==> src/rtl/fp_pkg.sv <==
// Shared constants and types for the FPU divider: field widths, iteration
// count, exponent arithmetic width and the FSM state encoding.
package fp_pkg;

  localparam int EXP_W  = 8;
  localparam int FRAC_W = 23;
  localparam int BIAS   = 127;

  localparam int WORD_W   = 1 + EXP_W + FRAC_W;  // 32-bit IEEE single
  localparam int SIGN_BIT = WORD_W - 1;
  localparam int MANT_W   = FRAC_W + 1;          // divisor 1.fff
  localparam int REM_W    = MANT_W + 1;          // remainder never reaches 2*D
  localparam int ITER     = FRAC_W + 2;          // quotient bits produced
  localparam int CNT_W    = $clog2(ITER);
  localparam int EXP_AW   = EXP_W + 2;           // signed exponent with headroom

  localparam logic [CNT_W-1:0]    LAST_CNT = CNT_W'(ITER - 1);
  localparam logic [EXP_AW-1:0]   EXP_OFS  = EXP_AW'(BIAS - 1);
  localparam logic [EXP_AW-1:0]   EXP_MAX  = EXP_AW'((1 << EXP_W) - 1);
  localparam logic [WORD_W-2:0]   INF_MAG  = 31'h7F800000;

  typedef enum logic [1:0] {
    IDLE = 2'd0,
    DIV  = 2'd1,
    DONE = 2'd2
  } state_e;

endpackage

==> src/rtl/fp_div_step.sv <==
// One restoring-division step: trial-subtract the divisor, emit the quotient
// bit and the shifted partial remainder for the next step.
module fp_div_step
  import fp_pkg::*;
(
  input  logic [REM_W-1:0]  rem_i,
  input  logic [MANT_W-1:0] dsr_i,
  output logic [REM_W-1:0]  rem_o,
  output logic              q_o
);

  // One extra bit so a negative trial result is seen as a borrow.
  logic [REM_W:0] diff;

  // Trial subtraction and restore-or-keep selection.
  always_comb begin
    diff  = {1'b0, rem_i} - {2'b00, dsr_i};
    q_o   = ~diff[REM_W];
    rem_o = q_o ? (diff[REM_W-1:0] << 1) : (rem_i << 1);
  end

endmodule

==> src/rtl/fp_divider.sv <==
// Multi-cycle single-precision divider with run/stall handshake. One quotient
// bit per clock, truncating, denormals flushed to zero, no NaN handling.
module fp_divider
  import fp_pkg::*;
(
  input  logic              clk,
  input  logic              rst,
  input  logic              run,
  input  logic [WORD_W-1:0] x,
  input  logic [WORD_W-1:0] y,
  output logic              stall,
  output logic [WORD_W-1:0] z
);

  state_e             state_q, state_d;
  logic [CNT_W-1:0]   cnt_q,   cnt_d;
  logic [REM_W-1:0]   rem_q,   rem_d;
  logic [MANT_W-1:0]  dsr_q,   dsr_d;
  // Only the low ITER-1 quotient bits are stored: the leading bit is only
  // needed after the final shift, where it comes straight from the step.
  logic [ITER-2:0]    quo_q,   quo_d;
  logic [EXP_AW-1:0]  exp_q,   exp_d;
  logic               sign_q,  sign_d;
  logic               xz_q,    xz_d;
  logic               yz_q,    yz_d;
  logic [WORD_W-1:0]  z_q,     z_d;

  logic [REM_W-1:0]   rem_step;
  logic               q_bit;
  logic [ITER-1:0]    quo_step;
  logic [EXP_AW-1:0]  exp_fin;
  logic [FRAC_W-1:0]  mant;
  logic [WORD_W-1:0]  packed_z;

  fp_div_step u_step (
    .rem_i (rem_q),
    .dsr_i (dsr_q),
    .rem_o (rem_step),
    .q_o   (q_bit)
  );

  assign quo_step = {quo_q, q_bit};
  assign stall    = run & (state_q != DONE);
  assign z        = z_q;

  // Normalise the quotient that the current step completes and pack the result.
  always_comb begin
    exp_fin = quo_step[ITER-1] ? exp_q + 1'b1 : exp_q;
    mant    = quo_step[ITER-1] ? quo_step[ITER-2:1] : quo_step[ITER-3:0];
    if (xz_q) begin
      packed_z = '0;
    end else if (yz_q) begin
      packed_z = {sign_q, INF_MAG};
    end else if (exp_fin[EXP_AW-1] || (exp_fin == '0)) begin
      packed_z = '0;
    end else if (exp_fin >= EXP_MAX) begin
      packed_z = {sign_q, INF_MAG};
    end else begin
      packed_z = {sign_q, exp_fin[EXP_W-1:0], mant};
    end
  end

  // Next-state logic for the FSM and the datapath registers.
  always_comb begin
    // NOTE: every _d starts from its _q so no path through the case leaves a
    // variable unassigned, which would otherwise infer a latch.
    state_d = state_q;
    cnt_d   = cnt_q;
    rem_d   = rem_q;
    dsr_d   = dsr_q;
    quo_d   = quo_q;
    exp_d   = exp_q;
    sign_d  = sign_q;
    xz_d    = xz_q;
    yz_d    = yz_q;
    z_d     = z_q;
    unique case (state_q)
      IDLE: begin
        if (run) begin
          state_d = DIV;
          cnt_d   = '0;
          rem_d   = {1'b0, 1'b1, x[FRAC_W-1:0]};
          dsr_d   = {1'b1, y[FRAC_W-1:0]};
          quo_d   = '0;
          sign_d  = x[SIGN_BIT] ^ y[SIGN_BIT];
          exp_d   = {2'b00, x[SIGN_BIT-1:FRAC_W]} - {2'b00, y[SIGN_BIT-1:FRAC_W]}
                    + EXP_OFS;
          xz_d    = (x[SIGN_BIT-1:FRAC_W] == '0);
          yz_d    = (y[SIGN_BIT-1:FRAC_W] == '0);
        end
      end
      DIV: begin
        if (!run) begin
          state_d = IDLE;
        end else begin
          rem_d = rem_step;
          quo_d = quo_step[ITER-2:0];
          cnt_d = cnt_q + 1'b1;
          if (cnt_q == LAST_CNT) begin
            state_d = DONE;
            z_d     = packed_z;
          end
        end
      end
      DONE:    state_d = IDLE;
      default: state_d = IDLE;
    endcase
  end

  // State and datapath registers, all cleared by the asynchronous reset.
  always_ff @(posedge clk or negedge rst) begin
    if (!rst) begin
      state_q <= IDLE;
      cnt_q   <= '0;
      rem_q   <= '0;
      dsr_q   <= '0;
      quo_q   <= '0;
      exp_q   <= '0;
      sign_q  <= 1'b0;
      xz_q    <= 1'b0;
      yz_q    <= 1'b0;
      z_q     <= '0;
    end else begin
      // NOTE: non-blocking assignments so every register samples the values
      // from before this edge, independent of statement order.
      state_q <= state_d;
      cnt_q   <= cnt_d;
      rem_q   <= rem_d;
      dsr_q   <= dsr_d;
      quo_q   <= quo_d;
      exp_q   <= exp_d;
      sign_q  <= sign_d;
      xz_q    <= xz_d;
      yz_q    <= yz_d;
      z_q     <= z_d;
    end
  end

endmodule
==> config.mk <==
export PLATFORM = ihp-sg13g2
export DESIGN_NAME = fp_divider
export DESIGN_NICKNAME = d
export VERILOG_FILES = /design/src/rtl/fp_pkg.sv /design/src/rtl/fp_div_step.sv /design/src/rtl/fp_divider.sv
export SDC_FILE = /design/constraint.sdc
export NUM_CORES = 1
export LEC_CHECK = 0
export BUFFER_PORTS_ARGS = -buffer_cell sg13g2_buf_2
export CAP_MARGIN = 40
export CORE_MARGIN = 25
export CORE_UTILIZATION = 35
export CTS_CLUSTER_DIAMETER = 30
export DETAILED_ROUTE_END_ITERATION = 7
export SLEW_MARGIN = 5
export SYNTH_ARGS = -nofsm -noshare
export SYNTH_HDL_FRONTEND = slang
export SYNTH_SLANG_ARGS = --single-unit
==> constraint.sdc <==
create_clock -name clk -period 2.3 [get_ports clk]
set_input_delay 0.46 -clock clk [delete_from_list [all_inputs] [get_ports clk]]
set_output_delay 0.46 -clock clk [all_outputs]
set_load 0.05 [all_outputs]
==> results of run 1 <==
## cells in the mapped netlist, types with 3 or more instances
cell type | instances | area, um2
sg13g2_o21ai_1 | 131 | 1188
sg13g2_a21oi_1 | 56 | 508.0
sg13g2_and2_1 | 12 | 108.9
sg13g2_a21o_1 | 19 | 241.3
sg13g2_dfrbpq_1 | 125 | 6124
sg13g2_nor4_1 | 15 | 163.3
sg13g2_a22oi_1 | 12 | 130.2
sg13g2_or2_1 | 5 | 45.36
sg13g2_nor3_1 | 12 | 108.9
sg13g2_nor2_2 | 3 | 32.66
sg13g2_nor2b_2 | 4 | 50.80
sg13g2_and4_1 | 4 | 58.06
sg13g2_xor2_1 | 15 | 217.7
sg13g2_nor3_2 | 18 | 293.9
sg13g2_or3_1 | 4 | 50.80
sg13g2_buf_2 | 9 | 81.65
sg13g2_a221oi_1 | 11 | 159.7
sg13g2_xnor2_1 | 49 | 711.2
sg13g2_nand2b_1 | 25 | 226.8
sg13g2_nor2_1 | 44 | 319.3
sg13g2_buf_1 | 42 | 304.8
sg13g2_nand3b_1 | 7 | 88.91
sg13g2_buf_8 | 14 | 330.2
sg13g2_nand3_1 | 48 | 435.5
sg13g2_and3_1 | 26 | 330.2
sg13g2_nand4_1 | 17 | 185.1
sg13g2_inv_1 | 69 | 375.6
sg13g2_or4_1 | 5 | 72.58
sg13g2_a21oi_2 | 4 | 58.06
sg13g2_nand2_1 | 96 | 696.7
sg13g2_nor4_2 | 3 | 65.32
sg13g2_nor2b_1 | 12 | 108.9
sg13g2_buf_4 | 12 | 174.2
sg13g2_mux2_1 | 34 | 616.9
## worst min-delay path by stage
stage / startpoint / slack [ps] / end
3_3_place_gp: sign_q$_DFFE_PN0P_ / 270 / sign_q$_DFFE_PN0P_
6_report: y[9] / 250 / dsr_q[9]$_DFFE_PN0P_
4_1_cts: y[11] / 230 / dsr_q[11]$_DFFE_PN0P_
2_1_floorplan: sign_q$_DFFE_PN0P_ / 260 / sign_q$_DFFE_PN0P_
3_5_place_dp: z[9]$_DFFE_PN0P_ / 280 / z[9]$_DFFE_PN0P_
5_1_grt: y[15] / 230 / dsr_q[15]$_DFFE_PN0P_
## power breakdown
part / internal [mW] / switching [mW] / total, mW
logic: 0.903 / 1.15 / 2.05
registers: 3.32 / 0.253 / 3.57
clock network: 2.06 / 0.849 / 2.91
## worst max-delay path, delay by kind of cell (launching register included)
family / cells / cell delay, ps
xor gates and xnor gates: 2 / 270
AOI/OAI and AO/OA: 3 / 510
buffers and inverters: 2 / 310
DFF: 1 / 250
and+or+nand+nor: 5 / 600
## routing by layer
metal | GRT usage (%) | share of wire (%) | up-vias
Metal2 | 15.14 | 54 | 3169
Metal1 | - | - | 3768
Metal3 | 9.928 | 44 | 68
Metal4 | 0 | 1.5 | 0
Metal5 | 0 | 0 | -
## kinds of logic (layout without fill, tap and decap cells)
| group | count (synthesis) | in the layout |
|---|---|---|
| flops | 125 | 125 |
| mux | 35 | 35 |
| simple gates | 367 | 367 |
| xor+xnor | 64 | 64 |
| buf+inv | 147 | 315 |
| compound gates | 234 | 234 |
## layout make-up
class                   count  area share [%]
repair buffers            193           9.494
clock inverters             3         0.09580
flip-flops and latches    125           35.92
inverters                  70           2.246
multi-input cells         700           43.42
clock buffers              49           8.824
## stage by stage
stage / setup slack, ps / std cells / area (um2) / util, % / power [mW]
after global routing: 5.839 / 1140 / 17050 / 40.75 / 8.938
final: 226.5 / 1140 / 17050 / 40.75 / 8.531
after detailed placement: 96.39 / 1088 / 15530 / 37.11 / 5.619
after floorplan: 524.6 / 972 / 14800 / - / 5.317
after CTS: 244.8 / 1140 / 17050 / 40.75 / 8.554
after global placement: 258.6 / 1088 / 15530 / 37.11 / 5.587
## state kept, by name, summed over array words and instances, names as in the netlist
signal	count
z	32
rem_q	25
dsr_q	24
quo_q	24
exp_q	10
cnt_q	5
state_q	2
sign_q	1
xz_q	1
yz_q	1
==> Implementation_results.wiki, run 1 <==
{| class="wikitable"
! Metric !! Value
|-
| Failing checks || max-fanout violations
|-
| Max Fclk || 482.3 MHz
|-
| Worst Path Max Fanout || 7
|-
| Die area || approximately 0.065 mm2
|-
| Cell at the root of the clock tree || sg13g2_buf_8
|-
| Overall Global Routing Usage || 6.135%
|-
| Number of core rows || 54
|-
| Post-Syn Nets || ~1,000
|-
| Outcome || complete, but fails checks
|-
| Core footprint || about 0.042 mm2
|-
| Gpl congestion || 0.5122
|-
| Crit Path Category || reg -> reg
|-
| Highest ir drop seen on vdd || roughly 11 mV
|-
| Cell at the slowest stage of the critical path || sg13g2_o21ai_1
|-
| Final hold violation count || 0
|-
| Routed WL || ~30,000 um
|-
| Number of tap cells inserted || 0
|-
| Global-route congestion overflow total || 0
|-
| Endpoint of the worst-slack reg-to-reg timing path || rem_q[18]$_DFFE_PN0P_
|-
| DR iter-0 viols || approximately 340
|-
| Fillcell total || between 2,000 and 3,000
|-
| Path type of the worst min-delay path || in -> reg
|-
| Final-report max-slew violation count || 0
|-
| Clock-pin transition on the worst setup and hold timing paths || 30 ps
|-
| Overall die width || approximately 260 um
|-
| Remaining antenna violation count || 0
|-
| Multi-input combinational cell area || roughly 0.0074 mm2
|-
| Starting density of the core || a little over a third
|-
| Share of synthesized cell area in and, or, nand and nor gates || 23.88%
|-
| Vias per Instance || roughly 6
|-
| Wire length of the first global-routing pass || 47,400 um
|-
| Number of endpoints failing setup at the final stage || 0
|-
| Number of remaining DRC errors || 0
|-
| Max-fanout violation count || 1
|-
| Mux cell area share after synthesis || between 4 and 5%
|-
| Storage element area || 0.006124 mm2
|-
| Total number of vias || 7,005
|-
| Fin Clk Skew || between 8 and 9 ps
|-
| Most frequent standard cell in the layout excluding fill and tap cells || sg13g2_o21ai_1
|-
| R2R setup slack || 230 ps
|-
| HPWL after detailed placement || about 23,000 um
|-
| Largest net degree at the start of global routing || 17
|-
| Leading cell types in the layout, fill and taps excluded || 131 x sg13g2_o21ai_1, 125 x sg13g2_dfrbpq_1, 107 x sg13g2_buf_2, 96 x sg13g2_nand2_1, 84 x sg13g2_buf_1
|-
| Worst setup startpoint || rem_q[11]$_DFFE_PN0P_
|-
| Number of H-tree levels || 5
|-
| Number of max-cap violations || 0
|-
| Hold_buf cts || 0
|-
| CP Capture Point || rem_q[18]$_DFFE_PN0P_
|-
| Combinational family with the most area after synthesis || simple AND/OR/NAND/NOR gates
|-
| Routed length on Metal2 || approximately 16,000 um
|-
| Post-CTS setup buffer count || 0
|-
| Worst path arrival time || 2310 ps
|-
| TritonCTS clock tree || done
|-
| Crit path time final || approximately 2100 ps
|-
| Clock sink total || about 130
|-
| Largest incremental delay on the critical path || approximately 270 ps
|-
| Post-synthesis instance area || 0.01480 mm2
|-
| Pre-antenna DRT Iters || 4
|-
| Routed wire length on Metal4 || about 450 um
|-
| Origin of the critical flop-to-flop path || rem_q[11]$_DFFE_PN0P_
|-
| Total Nets Final || around 1,200
|-
| Count of distinct cell types in the synthesized netlist || between 40 and 50
|-
| Worst-path cell chain || xor2_1 > nor4_2 > and3_1 > or3_1 > o21ai_1 > a221oi_1 > nor3_2 > buf_2 > buf_1 > nor3_2 > xnor2_1 > o21ai_1
|-
| Static Leakage || about 1600 nW
|-
| Share of the synthesized netlist area taken by xor and xnor gates || under 10%
|-
| Number of cells on the worst reg-to-reg path || 12
|-
| Via count of the first global-routing pass || 7,424
|-
| Slew at the pin closest to its max-slew limit || approximately 380 ps
|-
| CP endpoint kind || flip-flop
|-
| Share of cells above drive strength 1 || 17.54%
|-
| Portion of the post-synthesis area used by sequential elements || 41.38%
|-
| P&R area growth vs syn || 15.19%
|-
| Worst Hold Slack || 254.5 ps
|-
| Setup TNS || 0 ps
|-
| Count of inserted antenna diode cells || 0
|-
| Post-cts sizing count || 0
|-
| Routed wirelength normalized by instance count || about 26 um
|-
| Kind of start point of the critical path || flip-flop
|-
| Number of buffers added on ports || 99
|-
| Compound-Gate Fraction of Synth Area || between 10% and 20%
|-
| Number of buffers created by CTS || 49
|-
| Height of the chip || about 260 um
|-
| Unrepaired setup endpoints after global routing || no
|-
| Boundary pin count || 100
|-
| Worst-Skew Late Latency || about 370 ps
|-
| Mean post-synth cell area || 15.22 um2
|-
| Synth Flop Type || sg13g2_dfrbpq_1
|-
| Power per standard cell area || between 500 and 600 mW/mm2
|-
| Required time worst endpoint || approximately 2500 ps
|-
| Number of synthesized register bits || ~130
|-
| Depth of the worst hold-timing path || 3
|-
| Period utilization || 90.15%
|-
| Initial antenna violation count || 0
|-
| Routed wire length on Metal3 || between 10,000 and 15,000 um
|-
| Slew margin rel. || roughly 85%
|-
| Synthesis Warnings || 1
|-
| Clock Path Buffers || 3
|-
| Cells after synthesis || just under 1,000
|}
Note: power is estimated with default switching activity, not from simulation.
==> inputs of run 2 (changes only) <==
--- a/config.mk
+++ b/config.mk
@@ -11,6 +11,7 @@
 export CORE_UTILIZATION = 35
 export CTS_CLUSTER_DIAMETER = 30
 export DETAILED_ROUTE_END_ITERATION = 7
+export REMOVE_ABC_BUFFERS = 1
 export SLEW_MARGIN = 5
 export SYNTH_ARGS = -nofsm -noshare
 export SYNTH_HDL_FRONTEND = slang
==> run 2 against run 1 <==
The run still ends with max-fanout violations unresolved. Combinational power about the same. Via count rose by 3.1%. Register-to-register slack hardly changed. Maximum frequency fell by 0.37%.
==> Implementation_results.wiki, run 2 (synthesized netlist as in run 1, its figures left out) <==
{| class="wikitable"
! Metric !! Value
|-
| Cell at the slowest stage of the critical path || sg13g2_dfrbpq_1
|-
| Slew margin rel. || 85.57% (+0.59 points)
|-
| Final hold violation count || 0 (unchanged)
|-
| Storage element area || 0.006124 mm2 (unchanged)
|-
| Most frequent standard cell in the layout excluding fill and tap cells || sg13g2_o21ai_1
|-
| Largest net degree at the start of global routing || 17 (unchanged)
|-
| Boundary pin count || 100 (unchanged)
|-
| Pre-antenna DRT Iters || 4 (unchanged)
|-
| Period utilization || 90.48% (+0.33 points)
|-
| CP endpoint kind || flip-flop
|-
| Outcome || complete, but fails checks
|-
| Core footprint || 0.04184 mm2 (unchanged)
|-
| Fin Clk Skew || 15.22 ps (+6.476 ps)
|-
| Max-fanout violation count || 1 (unchanged)
|-
| Overall die width || 255.6 um (unchanged)
|-
| Worst Hold Slack || 252.7 ps (-1.799 ps)
|-
| Combinational fraction of design power || 24.1% (about the same)
|-
| Max Fclk || 480.5 MHz (-0.37%)
|-
| Number of standard cells in the final layout excluding fillers || 1,138 (-0.18%)
|-
| Number of core rows || 54 (unchanged)
|-
| Total Nets Final || 1,204 (-0.17%)
|-
| Leading cell types in the layout, fill and taps excluded || 131 x sg13g2_o21ai_1, 125 x sg13g2_dfrbpq_1, 105 x sg13g2_buf_2, 96 x sg13g2_nand2_1, 83 x sg13g2_buf_1
|-
| Kind of cell adding the most delay to the critical path || simple AND/OR/NAND/NOR gates
|-
| Worst-path cell chain || xor2_1 > nor4_2 > and3_1 > or3_1 > o21ai_1 > a221oi_1 > nor3_2 > buf_1 > a221oi_1 > xnor2_1 > o21ai_1
|-
| Overall Global Routing Usage || 6.331% (+0.20 points)
|-
| Part of the power in registers || 42.0% (about the same)
|-
| Utilization of the core after routing || 40.70% (-0.048 points)
|-
| Number of max-cap violations || 0 (unchanged)
|-
| Global-route congestion overflow total || 0 (unchanged)
|-
| Highest ir drop seen on vdd || 11.68 mV (+3.8%)
|-
| Internal Power || 6.256 mW (-0.40%)
|-
| Proportion of power drawn by the clock network || 33.9% (-0.2 points)
|-
| Sw power || 2.258 mW (+0.47%)
|-
| Crit Path Category || reg -> reg
|-
| Placed instance count || 1,083 (-0.46%)
|-
| Routed WL || 30,930 um (+2.9%)
|-
| Crit path time final || 2081 ps (+7.612 ps)
|-
| Kind of start point of the critical path || flip-flop
|-
| Slew at the pin closest to its max-slew limit || 361.7 ps (-14.76 ps)
|-
| Gpl congestion || 0.4979 (-2.8%)
|-
| Instance area after placement || 0.01547 mm2 (-0.34%)
|-
| DR iter-0 viols || 404 (+21%)
|-
| P&R area growth vs syn || 15.06%
|-
| Share of cells above drive strength 1 || 17.49% (-0.057 points)
|-
| Failing checks || max-fanout violations
|-
| Height of the chip || 255.6 um (unchanged)
|-
| Hold_buf cts || 0 (unchanged)
|-
| Switch share || 26.52% (+0.17 points)
|-
| Cell at the root of the clock tree || sg13g2_buf_8
|-
| Routed wirelength normalized by instance count || 27.18 um (+3.0%)
|-
| Bufs and invs on worst path || 1 (-1)
|-
| Initial antenna violation count || 0 (unchanged)
|-
| Total number of vias || 7,220 (+3.1%)
|-
| Worst Path Max Fanout || 7 (unchanged)
|-
| Worst path arrival time || 2310 ps (about the same)
|-
| Vias per Instance || 6.344 (+3.3%)
|-
| Number of flip-flops under the largest register name || 32 (unchanged)
|-
| Total power || 8.516 mW (-0.17%)
|-
| Required time worst endpoint || 2530 ps (about the same)
|-
| Unrepaired setup endpoints after global routing || no
|-
| Number of buffers created by CTS || 49 (unchanged)
|-
| HPWL after detailed placement || 24,380 um (+3.9%)
|-
| Worst-Skew Late Latency || 370 ps (about the same)
|-
| Number of remaining DRC errors || 0 (unchanged)
|-
| Number of buffers added on ports || 99 (unchanged)
|-
| Static Leakage || 1642 nW (+0.14%)
|-
| Number of tap cells inserted || 0 (unchanged)
|-
| Remaining antenna violation count || 0 (unchanged)
|-
| Clock Path Buffers || 3 (unchanged)
|-
| TritonCTS clock tree || done
|-
| Die area || 0.06534 mm2 (unchanged)
|-
| Final non-filler cell area || 0.01703 mm2 (-0.12%)
|-
| Number of endpoints failing setup at the final stage || 0 (unchanged)
|-
| Starting density of the core || 35.37% (unchanged)
|-
| Wire length of the first global-routing pass || 48,660 um (+2.7%)
|-
| Final-report max-slew violation count || 0 (unchanged)
|-
| Power per standard cell area || 500.2 mW/mm2 (about the same)
|-
| Number of H-tree levels || 5 (unchanged)
|-
| Multi-input combinational cell area || 0.007401 mm2 (unchanged)
|-
| Path type of the worst min-delay path || in -> reg
|-
| Via count of the first global-routing pass || 7,423 (-0.013%)
|-
| Clock sink total || 125 (unchanged)
|-
| Largest incremental delay on the critical path || 260 ps (about the same)
|-
| Clock-pin transition on the worst setup and hold timing paths || 30 ps (about the same)
|-
| Count of inserted antenna diode cells || 0 (unchanged)
|-
| Fillcell total || 2,639 (+0.038%)
|}
-- run 2: worst paths after layout --
| check | slack, ps | cells past startpoint | to | from |
|---|---|---|---|---|
| worst max-delay path | 220 | 11 | rem_q[13]$_DFFE_PN0P_ | rem_q[11]$_DFFE_PN0P_ |
| worst min-delay path | 250 | 3 | dsr_q[9]$_DFFE_PN0P_ | y[9] |
| worst min register to register | 280 | 2 | z[12]$_DFFE_PN0P_ | z[12]$_DFFE_PN0P_ |
| min in group asynchronous | 340 | 1 | rem_q[7]$_DFFE_PN0P_ | rst |
| max in group asynchronous | 1260 | 4 | z[6]$_DFFE_PN0P_ | rst |
| worst max register to register | 220 | 11 | rem_q[13]$_DFFE_PN0P_ | rem_q[11]$_DFFE_PN0P_ |
-- run 2: repair_timing --
| action | 4_1_cts | 5_1_grt |
|---|---|---|
| resized for setup | 0 | 4 |
| setup endpoints to repair | 0 | 19 |
| setup buffers | 0 | 3 |
| hold endpoints to repair | 0 | 0 |
-- run 2: final cells by class --
type	instances	share of cell area (%)
Multi-Input combinational cell	700	43.47
Sequential cell	125	35.97
Timing Repair Buffer	191	9.388
Clock buffer	49	8.834
Inverter	70	2.249
Clock inverter	3	0.09591
-- run 2: routing by layer --
metal | track usage [%] | wire [um]
Metal3 | 9.954 | 13620
Metal2 | 15.86 | 16440
Metal4 | 0.1329 | 835
Metal5 | 0 | 38
-- run 2: through the flow --
step | setup slack (ps) | TNS (ps)
finish | 218.9 | 0
global route | 2.599 | 0
CTS | 57.46 | 0
detailed placement | 79.84 | 0
global placement | 181.2 | 0
floorplan | -1019 | -53440
-- run 2: worst register-to-register path, stage delays in order (launching register included) --
cell	delay (ps)
sg13g2_dfrbpq_1	260
sg13g2_xor2_1	210
sg13g2_nor4_2	90
sg13g2_and3_1	110
sg13g2_or3_1	170
sg13g2_o21ai_1	210
sg13g2_a221oi_1	140
sg13g2_nor3_2	220
sg13g2_buf_1	210
sg13g2_a221oi_1	90
sg13g2_xnor2_1	140
sg13g2_o21ai_1	90
-- run 2: power groups by stage --
stage,clock (mW),combinational [mW],sequential [mW]
after floorplan,0,1.50,3.52
after global placement,0,1.96,3.58
after detailed placement,0,2.00,3.59
after CTS,2.93,2.01,3.57
after global routing,3.04,2.28,3.61
final,2.89,2.05,3.57
==> inputs of run 3 (changes only) <==
--- a/config.mk
+++ b/config.mk
@@ -8,9 +8,11 @@
 export BUFFER_PORTS_ARGS = -buffer_cell sg13g2_buf_2
 export CAP_MARGIN = 40
 export CORE_MARGIN = 25
-export CORE_UTILIZATION = 35
+export CORE_UTILIZATION = 50
 export CTS_CLUSTER_DIAMETER = 30
 export DETAILED_ROUTE_END_ITERATION = 7
+export GPL_ROUTABILITY_DRIVEN = 0
+export PLACE_DENSITY = 0.71
 export REMOVE_ABC_BUFFERS = 1
 export SLEW_MARGIN = 5
 export SYNTH_ARGS = -nofsm -noshare
==> run 3 against run 2 <==
Sequential cell count unchanged. Sequential share of layout area about the same. Final area about the same. Highest routed layer is now Metal4. The run still ends with max-fanout violations unresolved. Largest cell class unchanged. Combinational power about the same.
==> Implementation_results.wiki, run 3 (synthesized netlist as in run 1, its figures left out) <==
{| class="wikitable"
! Metric !! Value
|-
| Launch instance of the worst min-delay path || y[16]
|-
| Share of cells above drive strength 1 || 17.24% (-0.25 points)
|-
| Proportion of power drawn by the clock network || 34.1% (+0.2 points)
|-
| Worst path arrival time || 2350 ps (+40 ps)
|-
| Number of buffers created by CTS || 49 (unchanged)
|-
| Part of the power in registers || 42.1% (about the same)
|-
| Number of tap cells inserted || 0 (unchanged)
|-
| Largest net degree at the start of global routing || 17 (unchanged)
|-
| Most frequent standard cell in the layout excluding fill and tap cells || sg13g2_o21ai_1
|-
| Number of endpoints failing setup at the final stage || 0 (unchanged)
|-
| Static Leakage || 864.4 nW (-47%)
|-
| Utilization of the core after routing || 58.37% (+18 points)
|-
| DR iter-0 viols || 363 (-10%)
|-
| Slew margin rel. || 85.51% (about the same)
|-
| Die area || 0.04930 mm2 (-25%)
|-
| Combinational fraction of design power || 23.9% (-0.2 points)
|-
| Fin Clk Skew || 8.675 ps (-6.541 ps)
|-
| Fillcell total || 1,588 (-40%)
|-
| Highest ir drop seen on vdd || 10.63 mV (-9.0%)
|-
| Internal Power || 6.268 mW (+0.19%)
|-
| Pre-antenna DRT Iters || 4 (unchanged)
|-
| Outcome || complete, but fails checks
|-
| Max-fanout violation count || 1 (unchanged)
|-
| Remaining antenna violation count || 0 (unchanged)
|-
| Post-cts sizing count || 0 (unchanged)
|-
| Boundary pin count || 100 (unchanged)
|-
| Origin of the critical flop-to-flop path || rem_q[12]$_DFFE_PN0P_
|-
| Storage element area || 0.006124 mm2 (unchanged)
|-
| Worst Slack Setup Final || 180.1 ps (-38.79 ps)
|-
| Hold EP || dsr_q[16]$_DFFE_PN0P_
|-
| Core footprint || 0.02915 mm2 (-30%)
|-
| Number of core rows || 45 (-17%)
|-
| Number of max-cap violations || 0 (unchanged)
|-
| Largest incremental delay on the critical path || 250 ps (about the same)
|-
| Global-route congestion overflow total || 0 (unchanged)
|-
| Worst Path Max Fanout || 8 (+1)
|-
| Crit Path Category || reg -> reg
|-
| Number of cells on the worst reg-to-reg path || 12 (+1)
|-
| Number of flip-flops under the largest register name || 32 (unchanged)
|-
| Kind of start point of the critical path || flip-flop
|-
| Cell at the root of the clock tree || sg13g2_buf_8
|-
| Routed wirelength normalized by instance count || 25.23 um (-7.2%)
|-
| CP endpoint kind || flip-flop
|-
| Depth of the worst hold-timing path || 3 (unchanged)
|-
| Kind of cell adding the most delay to the critical path || compound AO/OA/AOI/OAI gates
|-
| Total number of vias || 7,090 (-1.8%)
|-
| Final hold violation count || 0 (unchanged)
|-
| Wire length of the first global-routing pass || 45,320 um (-6.9%)
|-
| Crit path time final || 2120 ps (+38.79 ps)
|-
| Slew at the pin closest to its max-slew limit || 363.3 ps (+1.553 ps)
|-
| Starting density of the core || 50.77% (+15 points)
|-
| R2R setup slack || 180 ps (-40 ps)
|-
| Clock Path Buffers || 3 (unchanged)
|-
| Post-placement worst setup slack || 190.6 ps (+110.8 ps)
|-
| Number of H-tree levels || 5 (unchanged)
|-
| Path type of the worst min-delay path || in -> reg
|-
| Vias per Instance || 6.236 (-1.7%)
|-
| Sw power || 2.210 mW (-2.1%)
|-
| Total power || 8.478 mW (-0.44%)
|-
| Cell at the slowest stage of the critical path || sg13g2_dfrbpq_1
|-
| Multi-input combinational cell area || 0.007401 mm2 (unchanged)
|-
| Max Fclk || 471.7 MHz (-1.8%)
|-
| Bufs and invs on worst path || 2 (+1)
|-
| Via count of the first global-routing pass || 7,358 (-0.88%)
|-
| HPWL after detailed placement || 22,370 um (-8.3%)
|-
| Critical path depth in cells || 12 (+1)
|-
| Worst-path cell chain || xor2_1 > nor4_2 > nand4_1 > a21oi_2 > o21ai_1 > a221oi_1 > nor3_2 > buf_2 > buf_2 > nor3_2 > xnor2_1 > o21ai_1
|-
| Unrepaired setup endpoints after global routing || no
|-
| Switch share || 26.06% (-0.45 points)
|-
| Number of buffers added on ports || 99 (unchanged)
|-
| Clock sink total || 125 (unchanged)
|-
| Power per standard cell area || 498.3 mW/mm2 (-0.37%)
|-
| Final-report max-slew violation count || 0 (unchanged)
|-
| Total Nets Final || 1,203 (-0.083%)
|-
| TritonCTS clock tree || done
|-
| Clock-pin transition on the worst setup and hold timing paths || 20 ps (about the same)
|-
| Endpoint of the worst-slack reg-to-reg timing path || rem_q[6]$_DFFE_PN0P_
|-
| Period utilization || 92.17% (+1.7 points)
|-
| P&R area growth vs syn || 14.97% (about the same)
|-
| Worst-Skew Late Latency || 370 ps (about the same)
|-
| Required time worst endpoint || 2530 ps (about the same)
|-
| Initial antenna violation count || 0 (unchanged)
|-
| Count of inserted antenna diode cells || 0 (unchanged)
|-
| Failing checks || max-fanout violations
|-
| Leading cell types in the layout, fill and taps excluded || 131 x sg13g2_o21ai_1, 125 x sg13g2_dfrbpq_1, 102 x sg13g2_buf_2, 96 x sg13g2_nand2_1, 85 x sg13g2_buf_1
|-
| Overall Global Routing Usage || 7.833% (+1.5 points)
|-
| Number of remaining DRC errors || 0 (unchanged)
|-
| Overall die width || 222.0 um (-13%)
|-
| Routed WL || 28,680 um (-7.3%)
|-
| Height of the chip || 222.0 um (-13%)
|}
## run 3: layout make-up
| class | instances | share of cell area, % |
|---|---|---|
| Clock buffer | 49 | 8.841 |
| Multi-Input combinational cell | 700 | 43.50 |
| Timing Repair Buffer | 190 | 9.321 |
| Sequential cell | 125 | 35.99 |
| Clock inverter | 3 | 0.09598 |
| Inverter | 70 | 2.250 |
## run 3: per-layer routing
metal	vias to the layer above	routed length, um	GRT usage [%]
Metal1	3776	-	-
Metal3	117	13380	13.20
Metal4	0	838	0.03612
Metal5	-	0	0
Metal2	3197	14470	18.63
## run 3: how the worst max path moves through the flow
| stage | start | endpoint |
|---|---|---|
| after floorplan | run | rem_q[21]$_DFFE_PN0P_ |
| final | rem_q[12]$_DFFE_PN0P_ | rem_q[6]$_DFFE_PN0P_ |
| after global routing | rem_q[12]$_DFFE_PN0P_ | rem_q[3]$_DFFE_PN0P_ |
| after global placement | rem_q[11]$_DFFE_PN0P_ | rem_q[20]$_DFFE_PN0P_ |
| after detailed placement | rem_q[12]$_DFFE_PN0P_ | rem_q[20]$_DFFE_PN0P_ |
| after CTS | rem_q[12]$_DFFE_PN0P_ | rem_q[20]$_DFFE_PN0P_ |
## run 3: repair_timing
action | CTS | global route
endpoints found under the setup margin | 0 | 3
setup buffers | 0 | 2
hold buffers | 0 | 0
## run 3: worst register-to-register path, stage by stage, from the launching register on
cell	delay, ps
sg13g2_dfrbpq_1	250
sg13g2_xor2_1	150
sg13g2_nor4_2	210
sg13g2_nand4_1	150
sg13g2_a21oi_2	160
sg13g2_o21ai_1	190
sg13g2_a221oi_1	200
sg13g2_nor3_2	90
sg13g2_buf_2	140
sg13g2_buf_2	170
sg13g2_nor3_2	120
sg13g2_xnor2_1	110
sg13g2_o21ai_1	70
## run 3: stage by stage
| stage | cell area, um2 | cells | hold WS, ps | TNS [ps] |
|---|---|---|---|---|
| floorplan | 13910 | 895 | 262.8 | -53440 |
| finish | 17010 | 1137 | 255.5 | 0 |
| detailed placement | 15470 | 1083 | 274.7 | 0 |
| global placement | 15470 | 1083 | 272.4 | 0 |
| CTS | 16990 | 1135 | 237.0 | 0 |
| global route | 17010 | 1137 | 233.7 | 0 |
## run 3: power groups by stage
stage          sequential [mW]  combinational, mW  clock [mW]
2_1_floorplan             3.52               1.50           0
3_3_place_gp              3.58               1.95           0
3_5_place_dp              3.59               1.97           0
4_1_cts                   3.57               1.98        2.91
5_1_grt                   3.60               2.23        3.02
6_report                  3.57               2.02        2.89
